## config.mk

```make
export PLATFORM = ihp-sg13g2
export DESIGN_NAME = bus_sequencer
export DESIGN_NICKNAME = d
export VERILOG_FILES = /design/src/rtl/bus_sequencer.sv
export SDC_FILE = /design/constraint.sdc
export NUM_CORES = 1
export LEC_CHECK = 0
export ABC_CLOCK_PERIOD_IN_PS = 1500
export BUFFER_PORTS_ARGS = -buffer_cell sg13g2_buf_2
export CAP_MARGIN = 20
export CORE_UTILIZATION = 50
export CTS_CLUSTER_SIZE = 6
export DETAILED_ROUTE_END_ITERATION = 16
export GPL_ROUTABILITY_DRIVEN = 1
export PLACE_DENSITY = 0.76
export SLEW_MARGIN = 20
export SYNTH_ARGS = -nofsm -noshare
export SYNTH_HDL_FRONTEND = slang
export SYNTH_SLANG_ARGS = --single-unit
export TNS_END_PERCENT = 50
```

## constraint.sdc

```tcl
create_clock -name CK2HZ -period 1.5 [get_ports CK2HZ]
set_input_delay 0.375 -clock CK2HZ [delete_from_list [all_inputs] [get_ports CK2HZ]]
set_output_delay 0.375 -clock CK2HZ [all_outputs]
set_load 0.01 [all_outputs]
```

## src/rtl/bus_sequencer.sv

```systemverilog
// -----------------------------------------------------------------------------
// bus_sequencer
//
// Purpose:
//   Front-panel to PlayBus sequencer. A GO request that arrives asynchronously
//   is synchronised and edge-qualified, then starts a timed
//   SETUP -> STROBE (WAIT+1 clocks) -> HOLD sequence. This sequence drives the
//   PlayBus enables and strobes for the selected function code:
//     3 ROM->LED, 4 RAM->LED, 5 SW->RAM, 6 ROM->RAM, 7 burst ROM->RAM.
//   Codes 0..2 are ignored. Function 7 repeats the sequence BURST_LEN times,
//   and the address increments (with wrap) between transfers.
//
// Parameters:
//   AW        address width in bits
//   WAIT      extra STROBE clocks (STROBE lasts WAIT+1 clocks), 0..7
//   BURST_LEN number of transfers made by function 7, 1..2^AW
//
// Ports:
//   CK2HZ    in   1   clock, rising edge
//   CLR      in   1   asynchronous active-high reset
//   GO       in   1   start request, asynchronous to CK2HZ
//   FUNC     in   3   function code, latched at start
//   ADD      in   AW  start address, latched at start
//   ADDR     out  AW  bus address
//   n_ROMO   out  1   ROM output enable (active low)
//   n_RAMO   out  1   RAM output enable (active low)
//   n_RAMW   out  1   RAM write strobe (active low)
//   n_SWBEN  out  1   switch buffer enable (active low)
//   LEDLTCH  out  1   LED latch strobe (active high)
//   St       out  2   state code 00 IDLE, 01 SETUP, 10 STROBE, 11 HOLD
//   BUSY     out  1   high whenever St != IDLE
//   DONE     out  1   one-clock pulse in the first IDLE cycle after completion
// -----------------------------------------------------------------------------
module bus_sequencer #(
    parameter int AW        = 4,
    parameter int WAIT      = 1,
    parameter int BURST_LEN = 4
) (
    input  logic          CK2HZ,
    input  logic          CLR,
    input  logic          GO,
    input  logic [2:0]    FUNC,
    input  logic [AW-1:0] ADD,
    output logic [AW-1:0] ADDR,
    output logic          n_ROMO,
    output logic          n_RAMO,
    output logic          n_RAMW,
    output logic          n_SWBEN,
    output logic          LEDLTCH,
    output logic [1:0]    St,
    output logic          BUSY,
    output logic          DONE
);

    // The burst counter holds the number of transfers still to follow the
    // current one. One spare bit keeps it safe for BURST_LEN = 2^AW.
    localparam int            CW        = AW + 1;
    localparam logic [CW-1:0] BURST_M1  = CW'(BURST_LEN - 1);
    localparam logic [2:0]    WAIT_LAST = 3'(WAIT);

    // The encoding is the externally visible St code.
    typedef enum logic [1:0] {
        S_IDLE   = 2'b00,
        S_SETUP  = 2'b01,
        S_STROBE = 2'b10,
        S_HOLD   = 2'b11
    } state_t;

    // -------------------------------------------------------------------------
    // GO synchroniser and rising-edge detector
    // -------------------------------------------------------------------------
    logic go_meta_q;
    logic go_sync_q;
    logic go_prev_q;
    logic go_edge;

    always_ff @(posedge CK2HZ or posedge CLR) begin
        if (CLR) begin
            go_meta_q <= 1'b0;
            go_sync_q <= 1'b0;
            go_prev_q <= 1'b0;
        end else begin
            go_meta_q <= GO;
            go_sync_q <= go_meta_q;
            go_prev_q <= go_sync_q;
        end
    end

    // The edge is seen for one clock only. If the sequencer is busy during
    // that clock, the edge is lost. This gives the "discard, not queue"
    // behaviour, and a GO that is held high cannot retrigger.
    assign go_edge = go_sync_q & ~go_prev_q;

    // -------------------------------------------------------------------------
    // Sequencer state
    // -------------------------------------------------------------------------
    state_t         state_q, state_d;
    logic [2:0]     func_q, func_d;
    logic [AW-1:0]  addr_q, addr_d;
    logic [2:0]     wcnt_q, wcnt_d;
    logic [CW-1:0]  rem_q, rem_d;

    // Registered copies of the bus controls
    logic           rom_oe_n_q, rom_oe_n_d;
    logic           ram_oe_n_q, ram_oe_n_d;
    logic           ram_we_n_q, ram_we_n_d;
    logic           sw_en_n_q,  sw_en_n_d;
    logic           led_ltch_q, led_ltch_d;
    logic           busy_q,     busy_d;
    logic           done_q,     done_d;

    logic           active_d;
    logic           strobe_d;

    always_comb begin
        state_d = state_q;
        func_d  = func_q;
        addr_d  = addr_q;
        wcnt_d  = wcnt_q;
        rem_d   = rem_q;

        case (state_q)
            S_IDLE: begin
                if (go_edge && (FUNC >= 3'd3)) begin
                    state_d = S_SETUP;
                    func_d  = FUNC;
                    addr_d  = ADD;
                    wcnt_d  = 3'd0;
                    rem_d   = (FUNC == 3'd7) ? BURST_M1 : '0;
                end
            end
            S_SETUP: begin
                state_d = S_STROBE;
                wcnt_d  = 3'd0;
            end
            S_STROBE: begin
                if (wcnt_q == WAIT_LAST) begin
                    state_d = S_HOLD;
                end else begin
                    wcnt_d = wcnt_q + 3'd1;
                end
            end
            S_HOLD: begin
                // Only a burst has further transfers. For the other functions,
                // rem_q is always zero.
                if ((func_q == 3'd7) && (rem_q != '0)) begin
                    state_d = S_SETUP;
                    addr_d  = addr_q + AW'(1);
                    rem_d   = rem_q - CW'(1);
                end else begin
                    state_d = S_IDLE;
                end
            end
        endcase

        // Outputs come from the next state, so they register in step with St.
        // func_d keeps its old value in IDLE. Every enable is gated by
        // active_d, so the stale value does no harm.
        active_d = (state_d != S_IDLE);
        strobe_d = (state_d == S_STROBE);

        rom_oe_n_d = ~(active_d && ((func_d == 3'd3) || (func_d == 3'd6) || (func_d == 3'd7)));
        ram_oe_n_d = ~(active_d && (func_d == 3'd4));
        sw_en_n_d  = ~(active_d && (func_d == 3'd5));
        ram_we_n_d = ~(strobe_d && ((func_d == 3'd5) || (func_d == 3'd6) || (func_d == 3'd7)));
        led_ltch_d = strobe_d && ((func_d == 3'd3) || (func_d == 3'd4));
        busy_d     = active_d;
        done_d     = (state_q == S_HOLD) && (state_d == S_IDLE);
    end

    always_ff @(posedge CK2HZ or posedge CLR) begin
        if (CLR) begin
            state_q    <= S_IDLE;
            func_q     <= 3'd0;
            addr_q     <= '0;
            wcnt_q     <= 3'd0;
            rem_q      <= '0;
            rom_oe_n_q <= 1'b1;
            ram_oe_n_q <= 1'b1;
            ram_we_n_q <= 1'b1;
            sw_en_n_q  <= 1'b1;
            led_ltch_q <= 1'b0;
            busy_q     <= 1'b0;
            done_q     <= 1'b0;
        end else begin
            state_q    <= state_d;
            func_q     <= func_d;
            addr_q     <= addr_d;
            wcnt_q     <= wcnt_d;
            rem_q      <= rem_d;
            rom_oe_n_q <= rom_oe_n_d;
            ram_oe_n_q <= ram_oe_n_d;
            ram_we_n_q <= ram_we_n_d;
            sw_en_n_q  <= sw_en_n_d;
            led_ltch_q <= led_ltch_d;
            busy_q     <= busy_d;
            done_q     <= done_d;
        end
    end

    assign St      = state_q;
    assign ADDR    = addr_q;
    assign n_ROMO  = rom_oe_n_q;
    assign n_RAMO  = ram_oe_n_q;
    assign n_RAMW  = ram_we_n_q;
    assign n_SWBEN = sw_en_n_q;
    assign LEDLTCH = led_ltch_q;
    assign BUSY    = busy_q;
    assign DONE    = done_q;

endmodule

```

==> flow_metrics.tcl, run 1 <==
set metrics [dict create \
    ir_drop_mv 5.143 \
    routed_wl_um 3913 \
    yosys.area.top_type_share_pct 54.01 \
    placedCellCount 172 \
    ys_types 24 \
    antenna_found_initial 0 \
    drv_cap 0 \
    relSlewSlack_pct 84.91 \
    final_common_cell "dfrbpq_1" \
    worst_hold_slack_ns 0.2002 \
    via_per_inst 5.949 \
    firstDrtPassIters 4 \
    dieArea_um2 11020 \
    tns_ns 0 \
    setup_viol 0 \
    cts.clk_slew.worst_paths_ns 0.05 \
    drc 0 \
    leakage_uw 0.1364 \
    yosysWarnings 1 \
    h-tree-depth 2 \
    grt_overflow 0 \
    wl_metal4_um 80 \
    cts_tree "built" \
    cts_setup_buffers 0 \
    required_ns 1.58 \
    power.density_nw_per_um2 860.4 \
    drive_gt1_share_pct 18.54 \
    place.gp.congestion 0.4999 \
    worstPathArrival_ns 1.23 \
    first_iter_violations 52 \
    finalHoldViolations 0 \
    synth_fp_nets 156 \
    placed_area_um2 2636 \
    diodes 0 \
    clk_latency_ns 0.19 \
    grt_max_degree 9 \
    areaGrowthSynthToFinish_pct 10.81 \
    synth.cell_area_um2 2449 \
    slew_viol_final 0 \
    fp-row-count 18 \
    grt_use_total_pct 5.416 \
    synth_cells 146 \
    min_path_type "reg2reg" \
    clk_path_buf_depth 2 \
    ant_nets 0 \
    final_nets 189 \
    cts_resized 0 \
    ys_seq_elements 27 \
    vias 1059 \
    coreArea_um2 4736 \
    avgSynthCellArea_um2 16.78 \
    drv_fanout 0 \
    dr_wl_metal3_um 1609 \
    endpoint_kind "flip-flop" \
    portBuffers 22 \
    final_cell_area_um2 2714 \
    die_y_um 105.0 \
    start_util_pct 51.72 \
    fmax_ghz 0.8666 \
    wl_metal2_um 2224 \
    grt_pass1_vias 1080 \
    grt_pass1_wl_um 6537 \
    wl_per_cell_um 21.98 \
    startpoint_type "input port" \
    root_buffer "buf_4" \
    cts_made_buffers 5 \
    yosys.area.top_type "dfrbpq_1" \
    cts.sinks 27 \
    rsz0062_at_grt "no" \
    io_pins 23 \
    final_cell_mix "dfrbpq_1, buf_2, o21ai_1, nor2_1, inv_1" \
    hpwl_um 3085 \
    finalCriticalPeriod_ns 1.154 \
    max_slew.worst_pin.slew_ns 0.3784 \
    holdBufCountCts 0 \
    clock_skew_ns 0.004677 \
    final-instance-count-excl-fill 178 \
    critPathMaxFanout 8 \
    die_x_um 105.0 \
    netlist_top_cells_area "dfrbpq_1, o21ai_1, nor2_1, a21oi_1, nand2_1" \
    crit_type "in2reg" \
    yosysSeqAreaShare_pct 54.01 \
    status "complete, no violations" \
    fin_crit_sh_pct 76.93 \
    tapCellCount 0 \
]
## path summary, 6_finish.rpt
| check | startpoint | end | slack, ns | cells after the start |
|---|---|---|---|---|
| worst min-delay path | go_meta_q | go_sync_q | 0.20 | 0 |
| min in group asynchronous | CLR | ADDR[2] | 0.47 | 2 |
| max in group asynchronous | CLR | ADDR[3] | 0.73 | 3 |
| worst max-delay path | FUNC[0] | rem_q[0] | 0.35 | 6 |
| worst min register to register | go_meta_q | go_sync_q | 0.20 | 0 |
| worst max register to register | St[1] | ADDR[1] | 0.36 | 6 |
## metrics by stage
stage	setup WS [ns]	power (uW)	util, %
floorplan	0.4136	1906	-
global placement	0.2319	2058	55.67
detailed placement	0.1515	2086	55.67
CTS	0.3320	2349	57.32
global route	0.1776	2478	57.32
finish	0.3460	2335	57.32
## cell families (layout without fill, tap and decap cells)
logic type | after synthesis | after routing | synth area share [%]
AOI/OAI and AO/OA | 40 | 40 | 15.99
buffers and inverters | 14 | 46 | 5.038
DFF | 27 | 27 | 54.01
muxes | 3 | 3 | 2.222
and+or+nand+nor | 62 | 62 | 22.74
## flip-flops by register name (all words and copies together) (netlist names), 2 cells and up
name,count
St,2
func_q,3
rem_q,5
wcnt_q,3
ADDR,4
## layout make-up
cell class	instances	area, um2
Inverter	11	59.88
Timing Repair Buffer	29	250.4
Multi-Input combinational cell	105	1003
Clock inverter	1	5.443
Sequential cell	27	1323
Fill cell	270	2021
Clock buffer	5	72.58
## cell usage after synthesis
| master | n |
|---|---|
| nand2b_1 | 6 |
| a21o_1 | 2 |
| nor2_2 | 1 |
| buf_2 | 2 |
| buf_16 | 1 |
| nor4_2 | 1 |
| nor3_2 | 1 |
| mux2_1 | 3 |
| nand3b_1 | 4 |
| or2_1 | 2 |
| and3_1 | 1 |
| nor2_1 | 15 |
| nand2_1 | 11 |
| a22oi_1 | 6 |
| o21ai_1 | 19 |
| dfrbpq_1 | 27 |
| a21oi_1 | 11 |
| nand3_1 | 5 |
| nor2b_1 | 6 |
| inv_1 | 11 |
| and2_1 | 5 |
| nand2_2 | 1 |
| a21oi_2 | 2 |
| nor3_1 | 3 |
## where the power goes
part,switching (uW),internal (uW)
clock,142,125
sequential,141,1310
combinational,336,286
total,619,1720
## routing by layer
layer / up-vias / share of wire [%] / global-route usage (%)
Metal1: 583 / - / -
Metal2: 461 / 57 / 14.30
Metal3: 15 / 41 / 8.016
Metal4: 0 / 2.0 / 0.1787
Metal5: - / 0 / 0
## critical path, stage by stage
cell and delay (ns):
buf_2 0.07, a21oi_2 0.08, nor4_2 0.34, a21oi_2 0.14, a21oi_1 0.11, mux2_1 0.12
Power figures use the tool's default switching activity.
==> run 2, diff against run 1 <==
ABC_AREA = 1   (was default)
ABC_CLOCK_PERIOD_IN_PS = 1210   (was 1500)
clock period = 1.21 ns   (was 1.5 ns; I/O delays follow)
==> run 2 against run 1 <==
Utilization is 2.6 points higher; clock skew fell by 0.00057 ns; clock-buffer cell count stayed put; combinational power rose by 54%; largest power group unchanged; global-route usage is 0.13 points higher; sequential share of layout area fell by 2.7 points; synthesized cell count up 18%; sequential power up 24%; die area is 1.9% higher; power up 32%; highest routed layer unchanged.
==> flow_metrics.tcl, run 2 <==
set metrics [dict create \
    crit_buf_inv 1 \
    grt_max_degree 9 \
    yosys.area.top_type "dfrbpq_1" \
    cts_tree "built" \
    clk_latency_ns 0.19 \
    cp_top_family "simple AND/OR/NAND/NOR gates" \
    tapCellCount 0 \
    yosysWarnings 1 \
    final_cell_mix "nand2_1, dfrbpq_1, buf_2, inv_1, nand3_1" \
    ir_drop_mv 7.850 \
    p_total_uw 3080 \
    yosys.area.top_type_share_pct 52.48 \
    yosysMostFrequentCell "nand2_1" \
    crit_type "reg2reg" \
    gr-usage-metal4_pct 0 \
    rsz0062_at_grt "no" \
    clk_path_buf_depth 2 \
    hpwl_um 3375 \
    cpMostUsedCell "nand2_1" \
    synth_cells 172 \
    fin_crit_sh_pct 93.05 \
    die_x_um 106.0 \
    synth_flop_cell "dfrbpq_1" \
    wl_metal4_um 108 \
    leakage_uw 0.1337 \
    cts.sinks 27 \
    dieArea_um2 11230 \
    drc 0 \
    ys_seq_elements 27 \
    grt_pass1_wl_um 6753 \
    p_int_uw 2178 \
    via_per_inst 5.768 \
    io_pins 23 \
    cts_made_buffers 5 \
    netlist_top_cells_area "dfrbpq_1, nand2_1, nand3_1, inv_1, nand4_1" \
    ant_nets 0 \
    finalCriticalPeriod_ns 1.126 \
    areaGrowthSynthToFinish_pct 14.11 \
    status "complete, no violations" \
    grt_use_total_pct 5.550 \
    synth.cell_area_um2 2520 \
    critPathMaxFanout 5 \
    portBuffers 22 \
    p_sw_uw 901.7 \
    top_register "rem_q" \
    power.density_nw_per_um2 1071 \
    tns_ns 0 \
    startpoint_type "flip-flop" \
    clock_skew_ns 0.004110 \
    cts.clk_slew.worst_paths_ns 0.05 \
    switching_share_pct 29.28 \
    diodes 0 \
    placed_area_um2 2783 \
    slew_viol_final 0 \
    routed_wl_um 4229 \
    drv_cap 0 \
    worst_hold_slack_ns 0.1939 \
    endpoint_kind "flip-flop" \
    drv_fanout 0 \
    globalRoute.busiestLayer "Metal2" \
    yosys-top-cells-count "nand2_1, dfrbpq_1, inv_1" \
    cts_resized 0 \
    setup_viol 0 \
    avgSynthCellArea_um2 14.65 \
    drive_gt1_share_pct 18.48 \
    final_common_cell "nand2_1" \
    final_nets 222 \
    critPathSlowestCell "dfrbpq_1" \
    yosysSeqAreaShare_pct 52.48 \
    vias 1217 \
    crit_chain "nor2_2, nand4_1, nand2_1, nand2_2, nand2_2, buf_1, nand2_1, nand2_1" \
    dr_wl_metal3_um 1913 \
    p_seq_share_pct 58.4 \
    wl_metal2_um 2207 \
    die_y_um 106.0 \
    h-tree-depth 2 \
    power_frac_clock_pct 10.6 \
    root_buffer "buf_4" \
    final_cell_area_um2 2876 \
    largest_register_ffs 5 \
    fp-row-count 18 \
    ys_types 21 \
    wl_per_cell_um 20.04 \
    grt_util_metal2_pct 14.34 \
    finalHoldViolations 0 \
    max_stage_delay_ns 0.23 \
    grt_pass1_vias 1150 \
    max_slew.worst_pin.slew_ns 0.1958 \
    synth_fp_nets 182 \
    firstDrtPassIters 4 \
    combinationalPowerShare_pct 31.0 \
    fmax_ghz 0.8881 \
    min_path_type "in2reg" \
    place.gp.congestion 0.4919 \
    gr-usage-metal3_pct 8.572 \
    coreArea_um2 4801 \
    relSlewSlack_pct 92.19 \
    start_util_pct 52.49 \
    cts_setup_buffers 0 \
    grt_overflow 0 \
    required_ns 1.28 \
    first_iter_violations 98 \
    holdBufCountCts 0 \
    worstPathArrival_ns 1.20 \
    antenna_found_initial 0 \
]
## run 2: cell types whose count changed in the layout (fill, tap and decap cells not counted), moves of 5 or more
cell,delta
nand2_1,+44
o21ai_1,-10
nor2_1,-7
buf_1,+5
and2_1,-5
nor2b_1,-5
nand3_1,+13
a22oi_1,-6
nand4_1,+8
a21oi_1,-8
inv_1,+8
## run 2: per-layer routing
layer,up-vias,share of wire (%)
Metal2,534,52
Metal4,0,2.6
Metal1,651,-
Metal3,32,45
Metal5,-,0
## run 2: power by group through the flow
stage               Combinational (uW)  Sequential [uW]  Clock, uW
floorplan                          617             1800          0
global placement                   896             1800          0
detailed placement                 940             1810          0
CTS                                946             1790        337
global route                      1080             1830        371
finish                             955             1800        326
## run 2: final cells by class
class	count	area, um2
clock buffers	5	72.58
clock inverters	1	5.443
multi-input cells	123	1061
fillers	264	1925
repair buffers	36	310.3
inverters	19	103.4
flip-flops and latches	27	1323
## run 2: stage by stage
step | utilization [%] | setup slack, ns | std cells
final | 59.90 | 0.08406 | 211
after global routing | 59.90 | 0.003292 | 211
after CTS | 59.60 | 0.03809 | 211
after detailed placement | 57.97 | 0.01026 | 205
after global placement | 57.97 | 0.05797 | 205
after floorplan | - | 0.2149 | 172
## run 2: path summary, 6_finish.rpt
kind,slack (ns),start,cells after the start,to
hold / removal,0.19,GO,1,go_meta_q
setup reg to reg,0.08,rem_q[0],8,rem_q[1]
setup / recovery,0.08,rem_q[0],8,rem_q[1]
min in group asynchronous,0.47,CLR,2,func_q[1]
max in group asynchronous,0.48,CLR,3,n_ROMO
hold reg to reg,0.20,go_meta_q,0,go_sync_q
## run 2: kinds of logic after synthesis
| kind of cell | share of synthesized area, % |
|---|---|
| AND/OR/NAND/NOR | 35.64 |
| flip-flops | 52.48 |
| buffers and inverters | 5.904 |
| XOR/XNOR | 1.152 |
| AO/OA/AOI/OAI | 4.824 |
==> run 3, diff against run 2 <==
CORE_ASPECT_RATIO = 0.7   (was default)
CORE_UTILIZATION = 35   (was 50)
PLACE_DENSITY = 0.57   (was 0.76)
==> run 3 against run 2 <==
Wire length is 4.4% higher; worst setup slack better by 0.024 ns; highest routed layer unchanged; via count is 2.5% lower; largest power group unchanged; sequential power hardly changed.
==> flow_metrics.tcl, run 3 (synthesis gave the netlist of run 2 again) <==
set metrics [dict create \
    status "complete, no violations" \
    endpoint_kind "flip-flop" \
    grt_pass1_vias 1174 \
    power.density_nw_per_um2 1064 \
    coreArea_um2 6858 \
    clk_path_buf_depth 2 \
    diodes 0 \
    vias 1187 \
    first_iter_violations 109 \
    fmax_ghz 0.9076 \
    leakage_uw 0.2572 \
    clk_latency_ns 0.19 \
    via_per_inst 5.495 \
    p_total_uw 3098 \
    setup_viol 0 \
    fin_crit_sh_pct 91.05 \
    final_common_cell "nand2_1" \
    cts.sinks 27 \
    cts_tree "built" \
    cts_made_buffers 5 \
    die_y_um 106.0 \
    max_slew.worst_pin.slew_ns 0.1588 \
    drv_cap 0 \
    hpwl_um 3461 \
    final_core_util_pct 42.43 \
    drc 0 \
    startpoint_type "flip-flop" \
    routed_wl_um 4413 \
    grt_use_total_pct 4.247 \
    final-instance-count-excl-fill 216 \
    critPathMaxFanout 6 \
    h-tree-depth 2 \
    root_buffer "buf_4" \
    power_frac_clock_pct 10.8 \
    dieArea_um2 14460 \
    drv_fanout 0 \
    antenna_found_initial 0 \
    largest_register_ffs 5 \
    final_nets 227 \
    crit_type "reg2reg" \
    wl_per_cell_um 20.43 \
    grt_overflow 0 \
    final_cell_mix "nand2_1, dfrbpq_1, buf_2, inv_1, nand3_1" \
    drive_gt1_share_pct 19.44 \
    tapCellCount 0 \
    die_x_um 136.4 \
    areaGrowthSynthToFinish_pct 15.48 \
    clock_skew_ns 0.005916 \
    finalCriticalPeriod_ns 1.102 \
    ir_drop_mv 6.064 \
    cts.clk_slew.worst_paths_ns 0.05 \
    fp-row-count 18 \
    required_ns 1.28 \
    slew_viol_final 0 \
    portBuffers 22 \
    relSlewSlack_pct 93.66 \
    p_sw_uw 906.7 \
    placedCellCount 205 \
    start_util_pct 36.75 \
    combinationalPowerShare_pct 30.8 \
    finalHoldViolations 0 \
    p_seq_share_pct 58.4 \
    grt_max_degree 9 \
    grt_pass1_wl_um 6933 \
    ant_nets 0 \
    switching_share_pct 29.27 \
    io_pins 23 \
    min_path_type "in2reg" \
    firstDrtPassIters 4 \
    p_int_uw 2191 \
    top_register "rem_q" \
    place.gp.congestion 0.4666 \
    worst_hold_slack_ns 0.1907 \
    worstPathArrival_ns 1.18 \
]
[run 3: path summary, 6_finish.rpt]
| check | start | to | slack (ns) | depth (start not counted) |
|---|---|---|---|---|
| max in group asynchronous | CLR | BUSY | 0.57 | 3 |
| setup reg to reg | St[1] | ADDR[1] | 0.11 | 7 |
| hold reg to reg | go_meta_q | go_sync_q | 0.20 | 0 |
| min in group asynchronous | CLR | go_prev_q | 0.43 | 2 |
| setup / recovery | St[1] | ADDR[1] | 0.11 | 7 |
| hold / removal | GO | go_meta_q | 0.19 | 1 |
[run 3: per-layer routing]
| layer | wire, um | GRT usage (%) |
|---|---|---|
| Metal4 | 55 | 0 |
| Metal5 | 0 | 0 |
| Metal2 | 2310 | 10.23 |
| Metal3 | 2047 | 7.109 |
[run 3: layout make-up]
| cell class | instances | area [um2] |
|---|---|---|
| Fill cell | 438 | 3948 |
| Sequential cell | 27 | 1323 |
| Multi-Input combinational cell | 123 | 1060 |
| Timing Repair Buffer | 41 | 346.6 |
| Inverter | 19 | 103.4 |
| Clock buffer | 5 | 72.58 |
| Clock inverter | 1 | 5.443 |
[run 3: power groups by stage]
stage / registers, uW / logic, uW / clock network, uW
4_1_cts: 1810 / 928 / 352
5_1_grt: 1840 / 1090 / 388
6_report: 1810 / 954 / 334
2_1_floorplan: 1800 / 617 / 0
3_3_place_gp: 1810 / 902 / 0
3_5_place_dp: 1830 / 925 / 0
[run 3: worst max-delay path, cell delays in order, from the launching register on]
cell	delay [ns]
dfrbpq_1	0.25
nand2b_1	0.16
nor3_2	0.15
nor2_2	0.07
nand2_2	0.07
buf_1	0.13
nand3_1	0.10
nand2_1	0.05
[run 3: timing repair]
item                       in CTS  in global routing
setup endpoints to repair       0                  9
setup buffers                   0                  5
gates resized for setup         0                  2
hold buffers                    0                  0
[run 3: per-stage QoR]
step / setup WS (ns) / area, um2 / setup TNS [ns]
after floorplan: 0.2149 / 2520 / 0
after global placement: -0.001539 / 2785 / -0.001539
after detailed placement: 0.004983 / 2785 / 0
after CTS: 0.07203 / 2863 / 0
after global routing: -0.01331 / 2910 / -0.01331
final: 0.1082 / 2910 / 0
